<file path="src/rtl/reg_rename_table.sv">
// Rename-stage register alias table: speculative and committed arch->phys maps, one rename and one commit per cycle.
// Rename and free outputs are registered (latency 1); rename_ready drops on flush or when a real dest meets an empty free list.
module reg_rename_table #(
  parameter int REG_FILE_ADDR_WIDTH = 7
) (
  input  logic                           clock,
  input  logic                           reset,
  input  logic                           rename_valid,
  output logic                           rename_ready,
  input  logic                           rd_write,
  input  logic [4:0]                     rd,
  input  logic [4:0]                     rs1,
  input  logic [4:0]                     rs2,
  input  logic [REG_FILE_ADDR_WIDTH-1:0] free_reg_num,
  input  logic                           free_empty,
  output logic                           take_next_free,
  output logic                           renamed_valid,
  output logic [REG_FILE_ADDR_WIDTH-1:0] prs1,
  output logic [REG_FILE_ADDR_WIDTH-1:0] prs2,
  output logic [REG_FILE_ADDR_WIDTH-1:0] prd,
  output logic [REG_FILE_ADDR_WIDTH-1:0] old_prd,
  output logic                           prd_write,
  input  logic                           commit_valid,
  input  logic                           commit_rd_write,
  input  logic [4:0]                     commit_rd,
  input  logic [REG_FILE_ADDR_WIDTH-1:0] commit_prd,
  input  logic [REG_FILE_ADDR_WIDTH-1:0] commit_old_prd,
  input  logic                           flush,
  output logic                           reg_freed,
  output logic [REG_FILE_ADDR_WIDTH-1:0] freed_reg_num
);

  localparam int PW = REG_FILE_ADDR_WIDTH;

  logic [PW-1:0] r_spec_map   [32];
  logic [PW-1:0] r_commit_map [32];

  logic w_wr;
  logic w_ready;
  logic w_accept;
  logic w_take;
  logic w_commit;

  // x0 is hardwired: never renamed, never committed, so map entry 0 stays 0.
  assign w_wr     = rd_write && (rd != 5'd0);
  assign w_ready  = reset && !flush && (!w_wr || !free_empty);
  assign w_accept = rename_valid && w_ready;
  assign w_take   = w_accept && w_wr;
  assign w_commit = commit_valid && commit_rd_write && (commit_rd != 5'd0);

  assign rename_ready   = w_ready;
  assign take_next_free = w_take;

  always_ff @(posedge clock or negedge reset) begin
    if (!reset) begin
      for (int i = 0; i < 32; i++) begin
        r_spec_map[i]   <= PW'(i);
        r_commit_map[i] <= PW'(i);
      end
    end else begin
      if (w_commit) begin
        r_commit_map[commit_rd] <= commit_prd;
      end
      // Flush restores from the committed map, letting a same-cycle commit win.
      for (int i = 0; i < 32; i++) begin
        if (flush) begin
          r_spec_map[i] <= (w_commit && commit_rd == 5'(i)) ? commit_prd : r_commit_map[i];
        end else if (w_take && rd == 5'(i)) begin
          r_spec_map[i] <= free_reg_num;
        end
      end
    end
  end

  always_ff @(posedge clock or negedge reset) begin
    if (!reset) begin
      renamed_valid <= 1'b0;
      prs1          <= '0;
      prs2          <= '0;
      prd           <= '0;
      old_prd       <= '0;
      prd_write     <= 1'b0;
    end else begin
      renamed_valid <= w_accept;
      if (w_accept) begin
        prs1 <= r_spec_map[rs1];
        prs2 <= r_spec_map[rs2];
        if (w_wr) begin
          prd       <= free_reg_num;
          old_prd   <= r_spec_map[rd];
          prd_write <= 1'b1;
        end else begin
          prd       <= '0;
          old_prd   <= '0;
          prd_write <= 1'b0;
        end
      end
    end
  end

  always_ff @(posedge clock or negedge reset) begin
    if (!reset) begin
      reg_freed     <= 1'b0;
      freed_reg_num <= '0;
    end else begin
      reg_freed <= w_commit;
      if (w_commit) begin
        freed_reg_num <= commit_old_prd;
      end
    end
  end

endmodule

</file>
<file path="config.mk">
export PLATFORM = asap7
export DESIGN_NAME = reg_rename_table
export DESIGN_NICKNAME = d
export VERILOG_FILES = /design/src/rtl/reg_rename_table.sv
export SDC_FILE = /design/constraint.sdc
export NUM_CORES = 1
export LEC_CHECK = 0
export BUFFER_PORTS_ARGS = -buffer_cell BUFx2_ASAP7_75t_R
export CAP_MARGIN = 25
export CORE_ASPECT_RATIO = 0.7
export CORE_UTILIZATION = 55
export CORNER = TC
export CTS_BUF_LIST = BUFx8_ASAP7_75t_R
export CTS_CLUSTER_SIZE = 20
export DETAILED_ROUTE_END_ITERATION = 6
export PLACE_DENSITY = 0.74
export REMOVE_ABC_BUFFERS = 1
export SLEW_MARGIN = 20
export SYNTH_ARGS = -nofsm -noshare
export SYNTH_HDL_FRONTEND = slang
export SYNTH_SLANG_ARGS = --single-unit
</file>
<file path="constraint.sdc">
# times in ps, capacitances in fF
create_clock -name clock -period 315 [get_ports clock]
set_input_delay 15.75 -clock clock [delete_from_list [all_inputs] [get_ports clock]]
set_output_delay 15.75 -clock clock [all_outputs]
set_load 2 [all_outputs]
</file>
==> flow_summary.toml, run 1 <==
[run_status]
status = "completed"

[global_route]
grt_max_degree = 128
grt_pass1_vias = 28500
grt_overflow = 0
track_usage_pct = 17.2
grt_pass1_wl_um = 19000

[route]
dr.pass1.iters = 6
wl_um = 13600
drc = 0
post_drt_wl_per_cell_um = 3.36
dr.first_iter.drc_count = 1275
antenna_left = 0
vias = 35700
routed_via_density = 8.87

[placement]
place_ws_ps = 4.61
gp_congestion = 0.673
io_buffers = 88
dpl.hpwl_um = 9460
place_area_um2 = 469

[cts]
clock-sinks = 479
cts.htree.levels = 2
cts_setup_buffers = 0
clock_latency_ps = 95
cts.path.max_buffers = 3
cts_tree = "built"
cts_buffers = 54
root_buffer = "BUFx8"
clk_pin_slew_ps = 16

[die]
io_pins = 89
die_h_um = 25.7
die_x_um = 35.9
fp-row-count = 87
core_area_um2 = 794
initial_core_util_pct = 55.6
dieArea_um2 = 921

[timing]
clock.fmax_mhz = 3470
slew_headroom_pct = 32.3
finClkSkew_ps = 6.66
fin_crit_ps = 288
fin_crit_sh_pct = 91.5
rsz0062_at_grt = "no"
fin_ws_ps = 26.6
final_max_slew_viol_count = 0
final_hold_viol_count = 0
setup_viol = 0
tightest_slew_ps = 217

[layout]
antenna_cells = 0
fin_area_um2 = 489
drive_above_1_share_pct = 31.1
fill_cells = 4160
layout.nets = 3821
areaGrowthSynthToFinish_pct = 10.9

[critical_path]
cp-start-kind = "flip-flop"
critPathCaptureType = "flip-flop"
crit_arrival_ps = 373
worst-setup-path-type = "reg -> reg"
required_ps = 400
critPathMaxFanout = 4

[worst_hold_path]
hp-class = "in -> reg"

[flow_run]
drv_cap = 0

[synth]
syn_avg_cell_area_um2 = 0.136
yosys_warnings = 1
yosysUniqueCellTypes = 36
syn_inst = 3238
yosysSeqAreaShare_pct = 41.2
ys_seq_elements = 479
synth_area_um2 = 441

[power]
ir_drop_mv = 4.01
powerDensity_nw_per_um2 = 10200
cellLeakagePower_uw = 0.344
final timing paths:
kind	from	cells after the start	slack, ps	to
max in group asynchronous	reset	7	37	r_commit_map[204]
min in group asynchronous	reset	5	13	r_spec_map[46]
max	r_spec_map[160]	6	27	prs1[6]
min reg2reg	r_spec_map[118]	1	64	r_spec_map[118]
min	commit_prd[6]	2	5	r_commit_map[153]
max reg2reg	r_spec_map[160]	6	27	prs1[6]
where the power goes:
group,internal (uW),switching [uW],total [uW]
logic,678,752,1430
registers,1930,204,2140
clock network,745,661,1410
total,3360,1620,4970
state kept, by name, summed over array words and instances (netlist names), 7 cells and up:
name,count
r_commit_map,217
old_prd,7
freed_reg_num,7
prs1,7
prd,7
prs2,7
r_spec_map,224
metrics by stage:
step | total power [uW] | util (%) | std cells | hold WS, ps | setup TNS [ps]
floorplan | 3140 | - | 3393 | -10.9 | -163747
detailed placement | 3540 | 59.1 | 3859 | 40.6 | 0
finish | 4970 | 61.6 | 4028 | 4.91 | 0
global route | 5090 | 61.6 | 4028 | 0.645 | 0
global placement | 3530 | 59.1 | 3859 | 40.5 | 0
CTS | 4920 | 61.4 | 4024 | 0.0784 | 0
worst max-delay path, cell delays in order (launching register included):
cell	delay (ps)
DFFASRHQNx1	81
NAND2x1	14
OA211x2	39
OR3x1	29
OA211x2	38
OR4x1	40
OA211x2	37
cells by family (layout without fill, tap and decap cells):
logic type / after synthesis / count (layout) / share of synthesized area, %
other cells: 1 / 479 / 0.00991
buf+inv: 545 / 639 / 7.88
compound gates: 1218 / 1218 / 30.5
flops: 479 / 479 / 41.2
simple gates: 995 / 995 / 20.4
synthesized netlist by cell type:
cell type	number	area share [%]
DFFASRHQNx1	479	41
AO21x1	349	6.9
NAND2x1	334	6.6
OA21x2	282	6.5
OA211x2	277	7.3
BUFx2	253	4.2
NOR2x1	236	4.7
INVx1	222	2.2
AND2x2	143	2.8
OAI21x1	103	2.7
AOI211x1	91	3.6
OR3x1	79	1.6
BUFx3	59	1.2
OR2x2	55	1.1
OR4x1	51	1.2
AND3x1	43	0.85
AO22x1	28	0.83
AOI21x1	24	0.63
AO221x1	21	0.69
NOR3x1	15	0.55
AO32x1	14	0.37
AOI22x1	14	0.46
AO21x2	11	0.25
AND4x1	10	0.23
OR5x1	9	0.24
AND4x2	6	0.16
AND5x1	6	0.16
BUFx6f	6	0.20
AND3x2	4	0.093
AOI221x1	4	0.19
BUFx4f	3	0.079
BUFx4	2	0.046
NAND3x1	2	0.073
AND5x2	1	0.066
NAND2x2	1	0.033
TIEHIx1	1	0.0099
layout make-up:
| type | instances | area (um^2) | area share (%) |
|---|---|---|---|
| Sequential cell | 479 | 182 | 37.1 |
| Tap cell | 218 | 6.36 | 1.30 |
| Clock buffer | 68 | 11.9 | 2.43 |
| Clock inverter | 26 | 1.34 | 0.274 |
| Timing Repair Buffer | 323 | 32.4 | 6.63 |
| Inverter | 222 | 9.81 | 2.01 |
| Tie cell | 479 | 21.0 | 4.28 |
| Multi-Input combinational cell | 2213 | 225 | 46.0 |
cell usage in the layout, fill, tap and decap left out, drive strengths merged, types with 16 or more instances in the layout:
cell       Yosys  layout
OA211        277     277
AOI21         24      24
AND2         143     143
NAND2        335     335
OAI21        103     103
OR2           55      55
OR4           51      51
OA21         282     282
INV          222     248
AO22          28      28
AND3          47      47
BUF          323     391
AOI211        91      91
OR3           79      79
NOR2         236     236
AO221         21      21
AND4          16      16
AO21         360     360
DFFASRHQN    479     479
TIEHI          1     479
metal layers:
| layer | global-route usage [%] | vias up | routed length (um) |
|---|---|---|---|
| M7 | 0 | - | 0 |
| M6 | 0.143 | 0 | 37 |
| M5 | 1.73 | 32 | 204 |
| M4 | 11.3 | 331 | 3310 |
| M3 | 28.6 | 4210 | 5600 |
| M2 | 44.3 | 19300 | 4390 |
| M1 | - | 11800 | - |
repair_timing:
item / CTS / global route
hold endpoints to repair: 189 / 0
endpoints found under the setup margin: 0 / 0
hold buffers: 71 / 0
resized for setup: 0 / 0
No activity file was read; power rests on OpenSTA's default activity.
==> run 2: changes to the inputs <==
--- a/config.mk
+++ b/config.mk
@@ -5,6 +5,7 @@
 export SDC_FILE = /design/constraint.sdc
 export NUM_CORES = 1
 export LEC_CHECK = 0
+export ABC_AREA = 1
 export BUFFER_PORTS_ARGS = -buffer_cell BUFx2_ASAP7_75t_R
 export CAP_MARGIN = 25
 export CORE_ASPECT_RATIO = 0.7
==> run 2 against run 1 <==
Compared with the run above: routed wire length grew 8.3%; flip-flop and latch count is the same; largest power group unchanged; hold slack gained 4.5 ps; synthesized area grew 11%; combinational power grew 10%; highest routed layer unchanged; clock skew grew 0.70 ps.
==> flow_summary.toml, run 2 <==
[run_status]
status = "completed"

[synth]
syn_inst = 3955
synth_area_um2 = 490
synth_top_area_share_pct = 37.1
yosysUniqueCellTypes = 33
synth.largest_area_cell = "DFFASRHQNx1"
ys_top_cells_by_area = "DFFASRHQNx1 (37%), NAND2x1 (20%), OAI21x1 (13%)"
yosysMostFrequentCell = "NAND2x1"
syn_avg_cell_area_um2 = 0.124
synth_ff_type = "DFFASRHQNx1"
synthArstFlopShare_pct = 100
synthTopCellsByCount = "NAND2x1 (1,131), INVx1 (574), OAI21x1 (528), DFFASRHQNx1 (479), NOR2x1 (257)"
ys_seq_elements = 479
yosysSeqAreaShare_pct = 37.1
yosys_warnings = 1

[power]
power_frac_comb_pct = 31.8
cellLeakagePower_uw = 0.366
clockPowerShare_pct = 29.3
powerDensity_nw_per_um2 = 9070
power.switching_uw = 1820
swShare_pct = 36.6
ir_drop_mv = 3.62
seqPwrFrac_pct = 38.9
intPower_uw = 3150

[global_route]
grt_pass1_vias = 33000
track_usage_pct = 17.1
grt_max_degree = 108
grt_overflow = 0
grt_pass1_wl_um = 21100

[cts]
root_buffer = "BUFx8"
cts_resized = 0
clock_latency_ps = 96
clk_pin_slew_ps = 15
cts_tree = "built"
cts.htree.levels = 2
cts.path.max_buffers = 3
cts_buffers = 56
clock-sinks = 479
cts_setup_buffers = 0

[timing]
clock.fmax_mhz = 3490
final_hold_viol_count = 0
slew_headroom_pct = 27.0
tightest_slew_ps = 234
fin_crit_sh_pct = 90.9
fin_crit_ps = 286
rsz0062_at_grt = "no"
finClkSkew_ps = 7.36
final_max_slew_viol_count = 0
fin_ws_ps = 28.7
setup_viol = 0
fin_setup_tns_ps = 0

[route]
antenna_left = 0
drc = 0
routed_via_density = 7.96
dr.pass1.iters = 4
vias = 38900
wl_um = 14700
dr.first_iter.drc_count = 846
post_drt_wl_per_cell_um = 3.00

[critical_path]
critPathCaptureType = "async pin"
rr_worst_depth = 8
critPathMaxFanout = 67
cp-start-kind = "input pin"
worst-setup-path-type = "in -> async"
crit_arrival_ps = 360
required_ps = 389

[placement]
dpl.hpwl_um = 10400
io_buffers = 88
placedCellCount = 4698
place_ws_ps = 3.45
gp_congestion = 0.662

[layout]
antenna_cells = 0
instances_no_fill = 4892
fill_cells = 4819
final_common_cell = "NAND2x1"
top_regs = "r_spec_map: 224 flops, r_commit_map: 217 flops"
top_register = "r_spec_map"
final_cell_mix = "NAND2x1 (1,131), INVx1 (588), OAI21x1 (528)"
drive_above_1_share_pct = 15.0
areaGrowthSynthToFinish_pct = 11.8
largest_register_ffs = 224
layout.nets = 4671

[flow_run]
drv_cap = 0

[worst_hold_path]
hold_depth = 6
hp-class = "in -> reg"

[die]
die_h_um = 27.0
initial_core_util_pct = 55.4
core_area_um2 = 884
io_pins = 89
die_x_um = 37.7
fp-row-count = 92
dieArea_um2 = 1020
[run 2: path summary, 6_finish.rpt]
check / startpoint / to / slack (ps)
min in group asynchronous: reset / r_spec_map[191] / 16
max in group clock: reset / take_next_free / 33
hold / removal: commit_old_prd[5] / freed_reg_num[5] / 9
setup / recovery: reset / r_commit_map[42] / 29
hold reg to reg: r_spec_map[217] / r_spec_map[217] / 65
setup reg to reg: r_spec_map[183] / prs2[1] / 39
[run 2: worst max-delay path, cell delays in order]
cell and delay, ps:
BUFx2 13, BUFx2 16, BUFx2 17, BUFx8 22, BUFx2 18, BUFx2 36, BUFx3 52, BUFx10 45
BUFx24 46
[run 2: timing repair]
item                                    4_1_cts  5_1_grt
hold endpoints to repair                    323        0
endpoints found under the setup margin        0        0
hold buffers                                 95        0
[run 2: per-layer routing]
| metal | routed length (um) | GRT usage [%] | up-vias |
|---|---|---|---|
| M1 | - | - | 13300 |
| M2 | 4800 | 42.8 | 21300 |
| M3 | 6460 | 31.1 | 4064 |
| M4 | 3130 | 8.54 | 288 |
| M5 | 291 | 2.29 | 6 |
| M6 | 5 | 0 | 0 |
| M7 | 0 | 0 | - |
[run 2: cell families (layout without fill, tap and decap cells)]
group	after synthesis	after routing	share of synthesized area [%]
buffers and inverters	813	1041	9.08
other	1	479	0.00893
flip-flops	479	479	37.1
AND/OR/NAND/NOR	1510	1510	27.6
AO/OA/AOI/OAI	1152	1152	26.2
[run 2: power groups by stage]
stage | registers (uW) | logic, uW | clock network (uW)
final | 1930 | 1580 | 1460
after global routing | 1940 | 1640 | 1520
after CTS | 1930 | 1550 | 1450
after detailed placement | 1960 | 1520 | 0
after global placement | 1960 | 1510 | 0
after floorplan | 1950 | 1300 | 0
[run 2: cell type report]
class,instances,area [um^2],area share [%]
multi-input cells,2662,263,48.1
flip-flops and latches,479,182,33.2
repair buffers,360,35.1,6.41
inverters,584,25.8,4.72
tie cells,479,21.0,3.83
clock buffers,72,12.6,2.30
well taps,231,6.74,1.23
clock inverters,25,1.21,0.221
[run 2: per-stage QoR]
step	cell area, um^2	utilization (%)	hold WS (ps)	total power, uW
floorplan	492	-	-10.9	3240
finish	547	61.9	9.42	4970
CTS	547	61.8	1.88	4930
detailed placement	526	59.5	19.8	3480
global placement	526	59.5	20.3	3470
global route	547	61.9	2.63	5100
==> run 3: changes to the inputs <==
--- a/config.mk
+++ b/config.mk
@@ -8,10 +8,9 @@
 export ABC_AREA = 1
 export BUFFER_PORTS_ARGS = -buffer_cell BUFx2_ASAP7_75t_R
 export CAP_MARGIN = 25
-export CORE_ASPECT_RATIO = 0.7
+export CORE_ASPECT_RATIO = 1.4
 export CORE_UTILIZATION = 55
 export CORNER = TC
-export CTS_BUF_LIST = BUFx8_ASAP7_75t_R
 export CTS_CLUSTER_SIZE = 20
 export DETAILED_ROUTE_END_ITERATION = 6
 export PLACE_DENSITY = 0.74
==> run 3 against run 2 <==
Compared with the run above: hold slack got worse by 8.8 ps; largest cell class unchanged; critical path type unchanged; clock skew increased by 5.8 ps; critical endpoint is now r_commit_map[121]; routed wire length is 1.9% lower; clock power decreased by 14%; core utilization is 0.30 points lower.
==> flow_summary.toml, run 3 (synthesis gave the netlist of run 2 again) <==
[run_status]
status = "completed"

[layout]
largest_register_ffs = 224
fill_cells = 5074
top_regs = "r_spec_map: 224 flops, r_commit_map: 217 flops"
layout.nets = 4637
drive_above_1_share_pct = 14.2
top_register = "r_spec_map"
areaGrowthSynthToFinish_pct = 11.2
final_common_cell = "NAND2x1"
final_cell_mix = "NAND2x1 (1,131), INVx1 (569), OAI21x1 (528)"
fin_area_um2 = 544
antenna_cells = 0

[timing]
rsz0062_at_grt = "no"
clock.fmax_mhz = 3750
final_max_slew_viol_count = 0
slew_headroom_pct = 25.3
final_hold_viol_count = 0
fin_crit_ps = 267
setup_viol = 0
fin_crit_sh_pct = 84.7
hold-worst-slack_ps = 0.656
finClkSkew_ps = 13.2
tightest_slew_ps = 239

[placement]
io_buffers = 88
dpl.hpwl_um = 10600
gp_congestion = 0.663
place_area_um2 = 526

[critical_path]
crit_top_cell = "BUFx2"
rr_startpoint = "r_spec_map[32]"
required_ps = 391
crit_arrival_ps = 343
critPathMaxStageDelay_ps = 61
path_cells = "BUFx2 > BUFx2 > BUFx2 > BUFx8 > BUFx2 > BUFx3 > BUFx10 > BUFx24"
critPathMaxFanout = 68
crit_start = "reset"
reg2reg_slack_ps = 66
cp-start-kind = "input pin"
crit_path_top_delay_cell = "BUFx3"
critPathCaptureType = "async pin"
worst-setup-path-type = "in -> async"

[cts]
clk_pin_slew_ps = 16
clock_latency_ps = 107
cts.htree.levels = 1
cts_setup_buffers = 0
cts_tree = "built"
cts.path.max_buffers = 3
cts_buffers = 28
root_buffer = "BUFx8"
clock-sinks = 479

[global_route]
grt_overflow = 0
grt_max_degree = 97
grt_pass1_vias = 33100
track_usage_pct = 16.8
grt_pass1_wl_um = 20600

[die]
dieArea_um2 = 1020
die_x_um = 27.2
io_pins = 89
initial_core_util_pct = 55.4
fp-row-count = 130
die_h_um = 37.3
core_area_um2 = 883

[route]
wl_um = 14400
routed_via_density = 7.65
antenna_left = 0
vias = 37600
drc = 0
dr.first_iter.drc_count = 825
dr.pass1.iters = 5
post_drt_wl_per_cell_um = 2.93

[power]
cellLeakagePower_uw = 0.359
powerDensity_nw_per_um2 = 8750
ir_drop_mv = 4.16

[worst_hold_path]
hp-class = "in -> async"

[flow_run]
drv_cap = 0
## run 3: critical path: cells and delay by family
family / cells / cell delay [ps]
buf+inv: 8 / 245
## run 3: where the power goes
part | total (uW) | internal [uW] | switching, uW
logic | 1570 | 554 | 1010
clock network | 1260 | 626 | 635
registers | 1930 | 1810 | 125
total | 4760 | 2990 | 1770
## run 3: cell type report
type,instances,area (um^2),share of cell area (%)
timing repair buffer,354,33.5,6.15
clock inverter,2,0.233,0.0428
sequential,479,182,33.4
tap,326,9.51,1.75
clock buffer,34,9.33,1.71
inverter,584,25.8,4.75
tie,479,21.0,3.85
multi-input combinational,2662,263,48.4
## run 3: path summary, 6_finish.rpt
kind / endpoint / cells past startpoint
min in group clock: r_commit_map[77] / 6
min: r_spec_map[33] / 6
max: r_commit_map[121] / 8
max in group clock: r_spec_map[106] / 8
min reg2reg: r_spec_map[217] / 1
max reg2reg: prs2[4] / 7
## run 3: per-stage QoR
stage	cells	power (uW)	util (%)	setup TNS, ps	worst slack (ps)
after global placement	4772	3460	59.5	-37.9	-2.15
after floorplan	4204	3240	-	-442432	-1856
final	4920	4760	61.6	0	48.1
after detailed placement	4772	3470	59.5	-544	-9.77
after CTS	4917	4730	61.5	0	65.3
after global routing	4920	4880	61.6	0	60.9
## run 3: per-layer routing
metal  up-vias  wire, um  global-route usage, %
M1       13200         -                      -
M2       21000      3950                   34.5
M3        3075      7850                   38.6
M4         348      1890                   2.97
M5          11       690                   5.14
M6           6         2                 0.0123
M7           -        23                  0.229
## run 3: what timing repair did
item                       4_1_cts  5_1_grt
resized for setup                0        0
hold endpoints to repair       380        0
hold buffers                   109        0
setup endpoints to repair        0        0
